$ cat src/rtl/tnn_neuron_accum.sv
// Ternary-neuron accumulate/threshold stage fed by pairs of 18-input popcounts.
// Sums (pos - neg) over up to MAX_CHUNKS beats, then emits a ternary activation
// together with the final sum through a valid/ready handshake.
// Optional build macro: TNN_ACC_SATURATE_EN selects a clamping accumulator
// (default build wraps at ACC_W bits).
module tnn_neuron_accum #(
    parameter int unsigned PC_W       = 5,
    parameter int unsigned ACC_W      = 10,
    parameter int          THR_HI     = 2,
    parameter int          THR_LO     = -2,
    parameter int unsigned MAX_CHUNKS = 8
) (
    input  logic             clk,
    input  logic             rst,
    input  logic             in_valid,
    output logic             in_ready,
    input  logic [PC_W-1:0]  in_pos,
    input  logic [PC_W-1:0]  in_neg,
    input  logic             in_last,
    output logic             out_valid,
    input  logic             out_ready,
    output logic [1:0]       out_act,
    output logic [ACC_W-1:0] out_sum,
    output logic             out_trunc
);

    localparam int unsigned CNT_W = (MAX_CHUNKS > 1) ? $clog2(MAX_CHUNKS) : 1;
    localparam logic [CNT_W-1:0] LAST_CNT = CNT_W'(MAX_CHUNKS - 1);
    localparam logic signed [ACC_W-1:0] THR_HI_A = ACC_W'(THR_HI);
    localparam logic signed [ACC_W-1:0] THR_LO_A = ACC_W'(THR_LO);
`ifdef TNN_ACC_SATURATE_EN
    localparam logic signed [ACC_W-1:0] ACC_MAX = {1'b0, {(ACC_W-1){1'b1}}};
    localparam logic signed [ACC_W-1:0] ACC_MIN = {1'b1, {(ACC_W-1){1'b0}}};
`endif

    localparam logic [1:0] ACT_POS  = 2'b01;
    localparam logic [1:0] ACT_NEG  = 2'b11;
    localparam logic [1:0] ACT_ZERO = 2'b00;

    typedef enum logic [0:0] {
        ST_ACC  = 1'b0,
        ST_HOLD = 1'b1
    } state_t;

    state_t                  state;
    state_t                  state_nxt;
    logic signed [ACC_W-1:0] acc;
    logic signed [ACC_W:0]   nxt_wide;
    logic signed [ACC_W-1:0] nxt;
    logic [CNT_W-1:0]        chunk_cnt;
    logic                    accept;
    logic                    final_beat;
    logic [1:0]              act_nxt;

    // State register
    always_ff @(posedge clk) begin
        if (rst) begin
            state <= ST_ACC;
        end else begin
            state <= state_nxt;
        end
    end

    // Next-state: close an evaluation on its final beat, release on out_ready
    always_comb begin
        state_nxt = state;
        case (state)
            ST_ACC:  if (accept && final_beat) state_nxt = ST_HOLD;
            ST_HOLD: if (out_ready)            state_nxt = ST_ACC;
            default: state_nxt = ST_ACC;
        endcase
    end

    // Handshake outputs decoded straight from the state flop
    always_comb begin
        in_ready  = 1'b0;
        out_valid = 1'b0;
        case (state)
            ST_ACC:  in_ready  = 1'b1;
            ST_HOLD: out_valid = 1'b1;
            default: in_ready  = 1'b0;
        endcase
    end

    // Beat sum one bit wider than acc so the overflow is visible before wrap/clamp
    always_comb begin
        accept     = in_valid && in_ready;
        final_beat = in_last || (chunk_cnt == LAST_CNT);
        nxt_wide   = (ACC_W+1)'(acc) + (ACC_W+1)'(in_pos) - (ACC_W+1)'(in_neg);
`ifdef TNN_ACC_SATURATE_EN
        if (nxt_wide > (ACC_W+1)'(ACC_MAX)) begin
            nxt = ACC_MAX;
        end else if (nxt_wide < (ACC_W+1)'(ACC_MIN)) begin
            nxt = ACC_MIN;
        end else begin
            nxt = ACC_W'(nxt_wide);
        end
`else
        nxt = ACC_W'(nxt_wide);
`endif
        if (nxt > THR_HI_A) begin
            act_nxt = ACT_POS;
        end else if (nxt < THR_LO_A) begin
            act_nxt = ACT_NEG;
        end else begin
            act_nxt = ACT_ZERO;
        end
    end

    // Accumulator, beat counter and result registers
    always_ff @(posedge clk) begin
        if (rst) begin
            acc       <= '0;
            chunk_cnt <= '0;
            out_act   <= ACT_ZERO;
            out_sum   <= '0;
            out_trunc <= 1'b0;
        end else if (accept) begin
            if (final_beat) begin
                acc       <= '0;
                chunk_cnt <= '0;
                out_sum   <= nxt;
                out_act   <= act_nxt;
                out_trunc <= ~in_last;
            end else begin
                acc       <= nxt;
                chunk_cnt <= chunk_cnt + CNT_W'(1);
            end
        end
    end

endmodule

$ cat config.mk
export PLATFORM = asap7
export DESIGN_NAME = tnn_neuron_accum
export DESIGN_NICKNAME = d
export VERILOG_FILES = /design/src/rtl/tnn_neuron_accum.sv
export SDC_FILE = /design/constraint.sdc
export NUM_CORES = 1
export LEC_CHECK = 0
export BUFFER_PORTS_ARGS = -buffer_cell BUFx2_ASAP7_75t_R
export CORE_ASPECT_RATIO = 1.75
export CORE_MARGIN = 1.2
export CORE_UTILIZATION = 64
export CORNER = TC
export CTS_BUF_LIST = BUFx4_ASAP7_75t_R
export DETAILED_ROUTE_END_ITERATION = 6
export PLACE_DENSITY = 0.91
export REMOVE_ABC_BUFFERS = 1
export SLEW_MARGIN = 20
export SYNTH_ARGS = -nofsm -noshare
export SYNTH_HDL_FRONTEND = slang
export SYNTH_SLANG_ARGS = --single-unit
$ cat constraint.sdc
# times in ps, capacitances in fF
create_clock -name clk -period 1310 [get_ports clk]
set_input_delay 131 -clock clk [delete_from_list [all_inputs] [get_ports clk]]
set_output_delay 131 -clock clk [all_outputs]
set_load 0.5 [all_outputs]
==> summary.txt, run 1 <==
Placed design
  • Placer Congestion: 0.4983
  • Post-place setup slack: 696.8 ps
  • Post-DP HPWL: 406.7 um
  • Dpl cells: slightly above 300
  • Port buffer count: 29

Global route
  • GRT Util Overall: under 10%
  • Largest net degree at the start of global routing: 15
  • Total grt overflow: 0
  • First-pass GRT wire length: 831 um
  • Vias in the first global route: a little under 2,000

Logic synthesis
  • Syn Area/Cell: roughly 0.13 um2
  • Unique cell type count in the Yosys netlist: 38
  • Ys Warns: 1
  • Register area share after synthesis: between 20% and 30%
  • Cell Area, Synth: 28.18 um2
  • Yosys reg bits: 27
  • Main synth FF type: DFFHQNx1
  • Cell count after synthesis: ~230
  • FFs w/ async S/R, synth: 0%

Layout
  • Commonest non-fill, non-tap cells in the layout: 34 x INVx1, 29 x BUFx2, 27 x DFFHQNx1, 20 x OAI22x1, 19 x AND2x2
  • Multi-input logic area: between 15 and 20 um2
  • Most common cell after layout, fill and taps aside: INVx1
  • Final non-filler cell total: 308
  • Nets: about 270
  • Share of cells above drive strength 1: a little over a third
  • Sequential cell area: between 7 and 8 um2
  • # fillers: 219
  • N_diodes: 0
  • Area Overhead vs Synth: 11.90%

Power and ir drop
  • Pwr per Cell Area: 2708 mW/mm2
  • VDD IR-drop max: roughly 0.0012 V
  • Pwr Total: approximately 0.000085 W
  • Lkg Pwr: 24.42 nW

STA
  • Slew margin rel.: between 50% and 60%
  • Fin. max-slew vios: 0
  • Worst Skew: roughly 3.5 ps
  • Fmax: about 1800 MHz
  • Post-route setup slack: 753.5 ps
  • Min Tclk post-route: approximately 560 ps
  • Final Cycle Share: 42.48%
  • RSZ-0062 raised after global routing: no
  • Worst Tran Pin Value: roughly 150 ps
  • Post-route setup TNS: 0 ps
  • Final setup viols: 0
  • Final hold violation count: 0

CTS
  • Clk Latency, worst-skew pair: 55 ps
  • Hold-fix buffers at CTS: 0
  • CTS tree: done
  • Resize count post-CTS: 0
  • CTS H-tree depth: 1
  • Clock buffer depth: 2
  • Worst-path clk slew: about 27 ps
  • Clock Tree Root: BUFx4
  • Post-CTS Setup Inserts: 0
  • TritonCTS buffer count: 3
  • Clk sinks: 27

Route
  • M3 wire length: roughly 280 um
  • DRC: 0
  • Antenna-violating nets left: 0
  • DR iter-0 viols: 71
  • DRT M2 WL: 163 um
  • Final wirelength: roughly 500 um
  • DR vias: between 1,500 and 2,000
  • Routed length per instance: between 1.5 and 2 um
  • Via density: between 6 and 7
  • M4 wire len: approximately 29 um
  • DR pass1 iterations: 2

Critical path
  • Type of origin of the critical path: primary input
  • WP data arrival: 608 ps
  • Crit-path max FO: 6
  • Worst R2R Setup Slack: 783 ps
  • Setup CP Type: primary input to flip-flop
  • Worst EP required: around 1400 ps
  • Crit end category: flip-flop

Floorplanning
  • Core area: 41.58 um2
  • Ports: 30
  • Die Y: around 11 um
  • Die area: about 83 um2
  • Width of the die: 7.416 um
  • Starting Density: slightly below 70%
  • Rows: 31

Run
  • Max_cap viols: 0

Run status
  • Outcome: finished clean

Hold path
  • Min-Delay Path Class: flip-flop to flip-flop
per-stage QoR:
step	util, %	cell area, um2	hold WS, ps
after global routing	75.84	31.54	52.73
after detailed placement	74.86	31.13	52.12
after floorplan	-	27.21	50.46
after global placement	74.86	31.13	51.70
after CTS	75.84	31.54	51.65
final	75.84	31.54	51.90
critical path, stage by stage:
cell and delay [ps]:
BUFx2 15, INVx1 12, FAx1 120, FAx1 61
INVx1 30, OA21x2 31, OA21x2 27, OR3x1 28
AND3x2 26, OR5x1 44, OR5x1 47, AO32x1 33
registers in the layout (all words and copies together), names as in the netlist:
register	count
acc	10
out_sum	10
chunk_cnt	3
out_act	2
out_trunc	1
state	1
Yosys cell counts, types with 2 or more instances:
cell type	instances	area (um2)
OR4x1	5	0.5103
AO21x1	6	0.5249
AND3x1	3	0.2624
XNOR2x2	9	1.443
OA211x2	4	0.4666
NAND2x1	13	1.137
OR2x2	3	0.2624
OA21x2	11	1.123
OAI22x1	20	2.916
OAI21x1	2	0.2333
INVx1	34	1.487
AND2x2	19	1.662
OR3x1	8	0.6998
OR5x1	3	0.3499
XNOR2x1	3	0.5249
MAJx2	3	0.3937
BUFx2	7	0.5103
NAND3x1	2	0.3208
AOI21x1	3	0.3499
FAx1	5	1.021
AO32x1	4	0.4666
DFFHQNx1	27	7.873
AND4x1	2	0.2041
NOR2x1	10	0.8748
BUFx3	4	0.3499
XOR2x2	3	0.4811
power breakdown:
| part | switching [W] | leakage, nW | total (W) | internal, W |
|---|---|---|---|---|
| combinational | 0.0000229 | 17.9 | 0.0000422 | 0.0000193 |
| clock | 0.00000696 | 0.477 | 0.0000125 | 0.00000553 |
| sequential | 0.00000276 | 6.00 | 0.0000307 | 0.0000279 |
layout make-up:
cell class              count  area share (%)
clock buffers               4           1.295
multi-input cells         151           56.40
well taps                  62           5.733
repair buffers             29           6.704
inverters                  35           4.901
flip-flops and latches     27           24.97
per-layer routing:
| metal | up-vias | GRT usage [%] | share of wire (%) |
|---|---|---|---|
| M1 | 792 | - | - |
| M2 | 1076 | 13.96 | 33 |
| M3 | 106 | 17.82 | 57 |
| M4 | 21 | 0.6763 | 5.8 |
| M5 | 0 | 3.134 | 4.2 |
| M6 | 0 | 0 | 0 |
| M7 | - | 0 | 0 |
path summary, 6_finish.rpt:
kind                   start          to  cells after the start
setup / recovery   in_pos[1]  out_act[0]                     12
hold / removal    out_sum[0]  out_sum[0]                      1
setup reg to reg      acc[1]  out_act[0]                     10
hold reg to reg   out_sum[0]  out_sum[0]                      1
kinds of logic (layout without fill, tap and decap cells):
family                   count (synthesis)  in the layout  share of synthesized area [%]
AO/OA/AOI/OAI                           55             55                          24.73
XOR/XNOR                                16             16                          9.312
adder cells (fa/ha/maj)                  8              8                          5.018
buffers and inverters                   47             68                          8.950
flip-flops                              27             27                          27.94
AND/OR/NAND/NOR                         72             72                          24.06
No activity file was read; power rests on OpenSTA's default activity.
==> run 2, diff against run 1 <==
--- a/config.mk
+++ b/config.mk
@@ -8,11 +8,11 @@
 export BUFFER_PORTS_ARGS = -buffer_cell BUFx2_ASAP7_75t_R
 export CORE_ASPECT_RATIO = 1.75
 export CORE_MARGIN = 1.2
-export CORE_UTILIZATION = 64
+export CORE_UTILIZATION = 54
 export CORNER = TC
 export CTS_BUF_LIST = BUFx4_ASAP7_75t_R
 export DETAILED_ROUTE_END_ITERATION = 6
-export PLACE_DENSITY = 0.91
+export PLACE_DENSITY = 0.82
 export REMOVE_ABC_BUFFERS = 1
 export SLEW_MARGIN = 20
 export SYNTH_ARGS = -nofsm -noshare
==> constraint.sdc (replaced) <==
# times in ps, capacitances in fF
create_clock -name clk -period 480 [get_ports clk]
set_input_delay 48 -clock clk [delete_from_list [all_inputs] [get_ports clk]]
set_output_delay 48 -clock clk [all_outputs]
set_load 0.5 [all_outputs]
==> summary.txt, run 2 (synthesis results as in run 1) <==
Global route
  • Total grt overflow: 0 (unchanged)
  • Largest net degree at the start of global routing: 16 (+1)
  • First-pass GRT wire length: 844 um (+1.6%)
  • GRT Util Overall: 6.842% (-0.61 points)
  • Vias in the first global route: 2,016 (+3.6%)

CTS
  • Resize count post-CTS: 0 (unchanged)
  • Clock buffer depth: 2 (unchanged)
  • CTS H-tree depth: 1 (unchanged)
  • Worst-path clk slew: 28 ps (about the same)
  • Clk sinks: 27 (unchanged)
  • CTS tree: done
  • Clock Tree Root: BUFx4
  • TritonCTS buffer count: 3 (unchanged)
  • Clk Latency, worst-skew pair: 55 ps (about the same)
  • Hold-fix buffers at CTS: 0 (unchanged)

STA
  • Slew margin rel.: 57.01% (+5.4 points)
  • Final hold slack: 9.745 ps (-42.15 ps)
  • Fin. max-slew vios: 0 (unchanged)
  • Final hold violation count: 0 (unchanged)
  • Post-route setup slack: 14.40 ps (-739.1 ps)
  • Worst Skew: 2.851 ps (-0.6865 ps)
  • Fmax: 2148 MHz
  • Worst Tran Pin Value: 137.6 ps (-17.15 ps)
  • Final setup viols: 0 (unchanged)
  • RSZ-0062 raised after global routing: no
  • Min Tclk post-route: roughly 470 ps
  • Final Cycle Share: a little over nine tenths

Floorplanning
  • Die Y: 11.96 um (+7.0%)
  • Core area: 49.57 um2 (+19%)
  • Ports: 30 (unchanged)
  • Starting Density: 56.85% (-11 points)
  • Rows: 34 (+9.7%)
  • Width of the die: 7.861 um (+6.0%)
  • Die area: 93.99 um2 (+13%)

Layout
  • Nets: 275 (+3.0%)
  • Final non-filler cell total: 322 (+4.5%)
  • Largest regs: acc (10), out_sum (10), chunk_cnt (3)
  • # fillers: 296 (+35%)
  • Commonest non-fill, non-tap cells in the layout: 34 x INVx1, 29 x BUFx2, 27 x DFFHQNx1, 20 x OAI22x1, 19 x AND2x2
  • Area Overhead vs Synth: 14.85%
  • Multi-input logic area: 17.79 um2 (unchanged)
  • Share of cells above drive strength 1: 38.58% (+2.0 points)
  • Most common cell after layout, fill and taps aside: INVx1
  • Sequential cell area: 7.873 um2 (unchanged)
  • N_diodes: 0 (unchanged)

Route
  • DRC: 0 (unchanged)
  • DR pass1 iterations: 2 (unchanged)
  • Uppermost layer routed: M5
  • DR vias: 1,996 (+0.050%)
  • Antenna-violating nets left: 0 (unchanged)
  • DRT M2 WL: 156 um (-4.3%)
  • M3 wire length: 291 um (+2.5%)
  • Final wirelength: 498 um (-0.20%)
  • Via density: 6.199 (-4.3%)
  • DR iter-0 viols: 36 (-49%)
  • Routed length per instance: 1.547 um (-4.5%)
  • M4 wire len: 29 um (unchanged)

Critical path
  • Crit-path cells: FAx1, AOI221x1, OR2x2, XNOR2x1, OR5x1, OR5x1, AO32x1
  • Type of origin of the critical path: flip-flop
  • Worst EP required: 533 ps (-829 ps)
  • WP data arrival: 518 ps (-90 ps)
  • Crit-path max FO: 6 (unchanged)
  • Worst R2R Setup Slack: 14 ps (-768 ps)
  • Buffers & Inverters on Critical Path: 0 (-3)
  • RR Endpoint: out_act[0]
  • CP Depth: 7 (-5)
  • CP top delay family: simple AND/OR/NAND/NOR gates
  • Critical path endpoint: out_act[0]
  • Critical Path Start: acc[2]
  • Cells on worst reg2reg path: 7 (-3)
  • CP max stage delay: 116 ps (-5 ps)
  • R2r startpoint: acc[2]
  • Setup CP Type: flip-flop to flip-flop
  • CP max-delay cell: FAx1
  • Critical path's most frequent cell: OR5x1
  • Crit end category: flip-flop

Power and ir drop
  • Pwr per Cell Area: 7313 mW/mm2 (+170%)
  • Internal: 0.0001457 W (+180%)
  • Switching Share: 38.45% (+0.20 points)
  • Psw: 0.00009100 W (+180%)
  • Clk pwr share: 13.5% (-1.1 points)
  • Gate power share: 51.2% (+1.8 points)
  • Lkg Pwr: 25.29 nW (+3.5%)
  • Seq pwr share: 35.3% (-0.6 points)
  • VDD IR-drop max: 0.003850 V (+230%)

Run
  • Max_cap viols: 0 (unchanged)

Placed design
  • Dpl cells: 316 (+3.9%)
  • Post-place setup slack: -7.607 ps (-704.4 ps)
  • Placer Congestion: 0.4602 (-7.6%)
  • Port buffer count: 29 (unchanged)
  • Post-DP HPWL: 414.3 um (+1.9%)

Run status
  • Outcome: finished clean

Hold path
  • Min-Delay Path Class: primary input to flip-flop
[run 2: cell types whose count changed in the layout (fill, tap and decap cells not counted)]
cell and change:
BUFx4 -1, INVx2 +1, BUFx3 +8
[run 2: routing by layer]
| metal | up-vias | global-route usage, % |
|---|---|---|
| M1 | 811 | - |
| M2 | 1085 | 12.23 |
| M3 | 79 | 16.52 |
| M4 | 21 | 1.221 |
| M5 | 0 | 2.640 |
| M6 | 0 | 0 |
| M7 | - | 0 |
[run 2: worst reg2reg max path, stage delays in order, from the launching register on]
cell and delay, ps:
DFFHQNx1 66, FAx1 116, AOI221x1 69, OR2x2 42
XNOR2x1 35, OR5x1 52, OR5x1 49, AO32x1 33
[run 2: through the flow]
stage	instance area, um2	power (W)	util, %	setup TNS (ps)
floorplan	27.21	0.0001833	-	0
global placement	31.83	0.0002051	64.21	-9.358
detailed placement	31.83	0.0002064	64.21	-17.18
CTS	32.28	0.0002358	65.12	0
global route	32.37	0.0002448	65.29	0
finish	32.37	0.0002367	65.29	0
[run 2: worst min path at each step]
stage	from	end	slack, ps	cells after the start
2_1_floorplan	rst	state	45	1
6_report	rst	state	10	2
4_1_cts	rst	state	11	2
3_5_place_dp	out_sum[6]	out_sum[6]	52	1
5_1_grt	rst	state	9	2
3_3_place_gp	out_sum[0]	out_sum[0]	52	1
[run 2: power groups by stage]
stage          Combinational, W  Clock (W)  Sequential, W
2_1_floorplan         0.0000976          0      0.0000858
5_1_grt                0.000127  0.0000341      0.0000841
6_report               0.000121  0.0000319      0.0000836
4_1_cts                0.000121  0.0000317      0.0000836
3_5_place_dp           0.000120          0      0.0000865
3_3_place_gp           0.000119          0      0.0000864
[run 2: timing repair]
action,in CTS,in global routing
pin swaps,1,1
endpoints found under the setup margin,1,2
setup buffers,1,1
[run 2: area by class of cell]
type | instances | share of cell area (%)
clock buffers | 3 | 0.9459
repair buffers | 37 | 8.694
flip-flops and latches | 27 | 24.32
clock inverters | 1 | 0.1802
multi-input cells | 151 | 54.95
well taps | 68 | 6.126
inverters | 35 | 4.775
==> run 3, diff against run 2 <==
--- a/config.mk
+++ b/config.mk
@@ -14,6 +14,7 @@
 export DETAILED_ROUTE_END_ITERATION = 6
 export PLACE_DENSITY = 0.82
 export REMOVE_ABC_BUFFERS = 1
+export SETUP_SLACK_MARGIN = 20.0
 export SLEW_MARGIN = 20
 export SYNTH_ARGS = -nofsm -noshare
 export SYNTH_HDL_FRONTEND = slang
==> summary.txt, run 3 (synthesis results as in run 1) <==
Run status
  • Outcome: finished clean

Critical path
  • Critical path endpoint: out_act[0]
  • Worst EP required: 533 ps (about the same)
  • Critical path's most frequent cell: FAx1
  • Worst R2R Setup Slack: 36 ps (+22 ps)
  • RR Endpoint: out_act[0]
  • Crit-path cells: FAx1, BUFx3, FAx1, INVx1, MAJx2, OA21x2, OA33x2, NAND2x2, XNOR2x2, OR5x1, AO32x1
  • Cells on worst reg2reg path: 11 (+4)
  • Critical Path Start: acc[1]
  • CP max stage delay: 67 ps (-48 ps)
  • WP data arrival: 497 ps (-21 ps)
  • Crit end category: flip-flop
  • R2r startpoint: acc[1]
  • CP max-delay cell: DFFHQNx1
  • Type of origin of the critical path: flip-flop
  • Crit-path max FO: 3 (-3)
  • Setup CP Type: flip-flop to flip-flop

Route
  • Via density: 6.257 (+0.94%)
  • Final wirelength: 529 um (+6.2%)
  • DR vias: 2,071 (+3.8%)
  • Routed length per instance: 1.598 um (+3.3%)
  • DR iter-0 viols: 37 (+2.8%)
  • DRC: 0 (unchanged)
  • Antenna-violating nets left: 0 (unchanged)
  • DR pass1 iterations: 3 (+1)

Floorplanning
  • Ports: 30 (unchanged)
  • Core area: 49.57 um2 (unchanged)
  • Die area: 93.99 um2 (unchanged)
  • Starting Density: 56.85% (unchanged)
  • Rows: 34 (unchanged)
  • Die Y: 11.96 um (unchanged)
  • Width of the die: 7.861 um (unchanged)

STA
  • Min Tclk post-route: 443.7 ps (-21.93 ps)
  • Worst Skew: 3.070 ps (+0.2193 ps)
  • Worst Tran Pin Value: 136.1 ps (-1.504 ps)
  • RSZ-0062 raised after global routing: no
  • Fmax: 2254 MHz (+4.9%)
  • Slew margin rel.: 57.48% (+0.47 points)
  • Final setup viols: 0 (unchanged)
  • Final Cycle Share: 92.43% (-4.6 points)
  • Final hold violation count: 0 (unchanged)
  • Fin. max-slew vios: 0 (unchanged)

CTS
  • Clk Latency, worst-skew pair: 55 ps (about the same)
  • Clock Tree Root: BUFx4
  • Worst-path clk slew: 28 ps (about the same)
  • Clk sinks: 27 (unchanged)
  • Clock buffer depth: 2 (unchanged)
  • CTS tree: done
  • CTS H-tree depth: 1 (unchanged)
  • TritonCTS buffer count: 3 (unchanged)

Layout
  • Most common cell after layout, fill and taps aside: INVx1
  • Largest regs: acc (10), out_sum (10), chunk_cnt (3)
  • Nets: 284 (+3.3%)
  • Final core utilization: 67.35% (+2.1 points)
  • Commonest non-fill, non-tap cells in the layout: 34 x INVx1, 29 x BUFx2, 27 x DFFHQNx1, 20 x OAI22x1, 19 x AND2x2
  • Share of cells above drive strength 1: 41.44% (+2.9 points)
  • N_diodes: 0 (unchanged)
  • Area Overhead vs Synth: 18.47%

Power and ir drop
  • Lkg Pwr: 26.45 nW (+4.6%)
  • Pwr Total: 0.0002477 W (+4.7%)
  • VDD IR-drop max: 0.003938 V (+2.3%)
  • Pwr per Cell Area: 7420 mW/mm2 (+1.5%)

Run
  • Max_cap viols: 0 (unchanged)

Global route
  • Vias in the first global route: 2,023 (+0.35%)
  • Total grt overflow: 0 (unchanged)
  • First-pass GRT wire length: 847 um (+0.36%)
  • Largest net degree at the start of global routing: 16 (unchanged)
  • GRT Util Overall: 6.866% (+0.023 points)

Placed design
  • Port buffer count: 29 (unchanged)
  • Placer Congestion: 0.4602 (unchanged)
  • Post-DP HPWL: 414.3 um (unchanged)

Hold path
  • Min-Delay Path Class: primary input to flip-flop
[run 3: what timing repair did]
| action | CTS | global route |
|---|---|---|
| gates resized for setup | 0 | 2 |
| endpoints found under the setup margin | 3 | 3 |
| cloned | 0 | 0 |
| pin swaps | 2 | 10 |
| setup buffers | 3 | 8 |
| hold buffers | 0 | 0 |
[run 3: worst min path at each step]
stage,from,endpoint,slack (ps),cells past startpoint
2_1_floorplan,rst,state,45,1
3_3_place_gp,out_sum[0],out_sum[0],52,1
3_5_place_dp,out_sum[6],out_sum[6],52,1
4_1_cts,rst,state,11,2
5_1_grt,rst,state,9,2
6_report,rst,state,10,2
[run 3: metal layers]
layer / part of all wire, % / routed length, um / global-route usage [%]
M3: 59 / 314 / 16.56
M4: 6.4 / 34 / 1.221
M2: 30 / 161 / 12.31
M5: 3.6 / 19 / 2.640
M7: 0 / 0 / 0
M6: 0 / 0 / 0
[run 3: where the power goes]
part           internal, W  switching, W  leakage, nW  total [W]
Sequential       0.0000762    0.00000738         6.00  0.0000836
Clock            0.0000120     0.0000201        0.409  0.0000321
Combinational    0.0000649     0.0000672         20.0   0.000132
[run 3: final cells by class]
cell class	count	area, um2
Multi-Input combinational cell	151	18.02
Timing Repair Buffer	46	3.601
Clock inverter	1	0.05832
Clock buffer	3	0.3062
Inverter	35	1.545
Sequential cell	27	7.873
Tap cell	68	1.983
Fill cell	274	16.18
[run 3: metrics by stage]
step / hold slack (ps) / TNS (ps) / instance area, um2 / cells / worst slack [ps]
3_3_place_gp: 51.67 / -9.358 / 31.83 / 316 / -5.044
3_5_place_dp: 52.21 / -17.18 / 31.83 / 316 / -7.607
5_1_grt: 9.397 / 0 / 33.39 / 331 / 26.03
4_1_cts: 10.62 / 0 / 32.46 / 323 / 15.46
2_1_floorplan: 45.18 / 0 / 27.21 / 213 / 2.093
6_report: 10.45 / 0 / 33.39 / 331 / 36.32
[run 3: critical path, delay by kind of cell, from the launching register on]
family                   cells  cell delay, ps
adder cells (fa/ha/maj)      3             124
AO/OA/AOI/OAI                3              91
flip-flops                   1              67
XOR/XNOR                     1              41
AND/OR/NAND/NOR              2              65
buffers and inverters        2              52
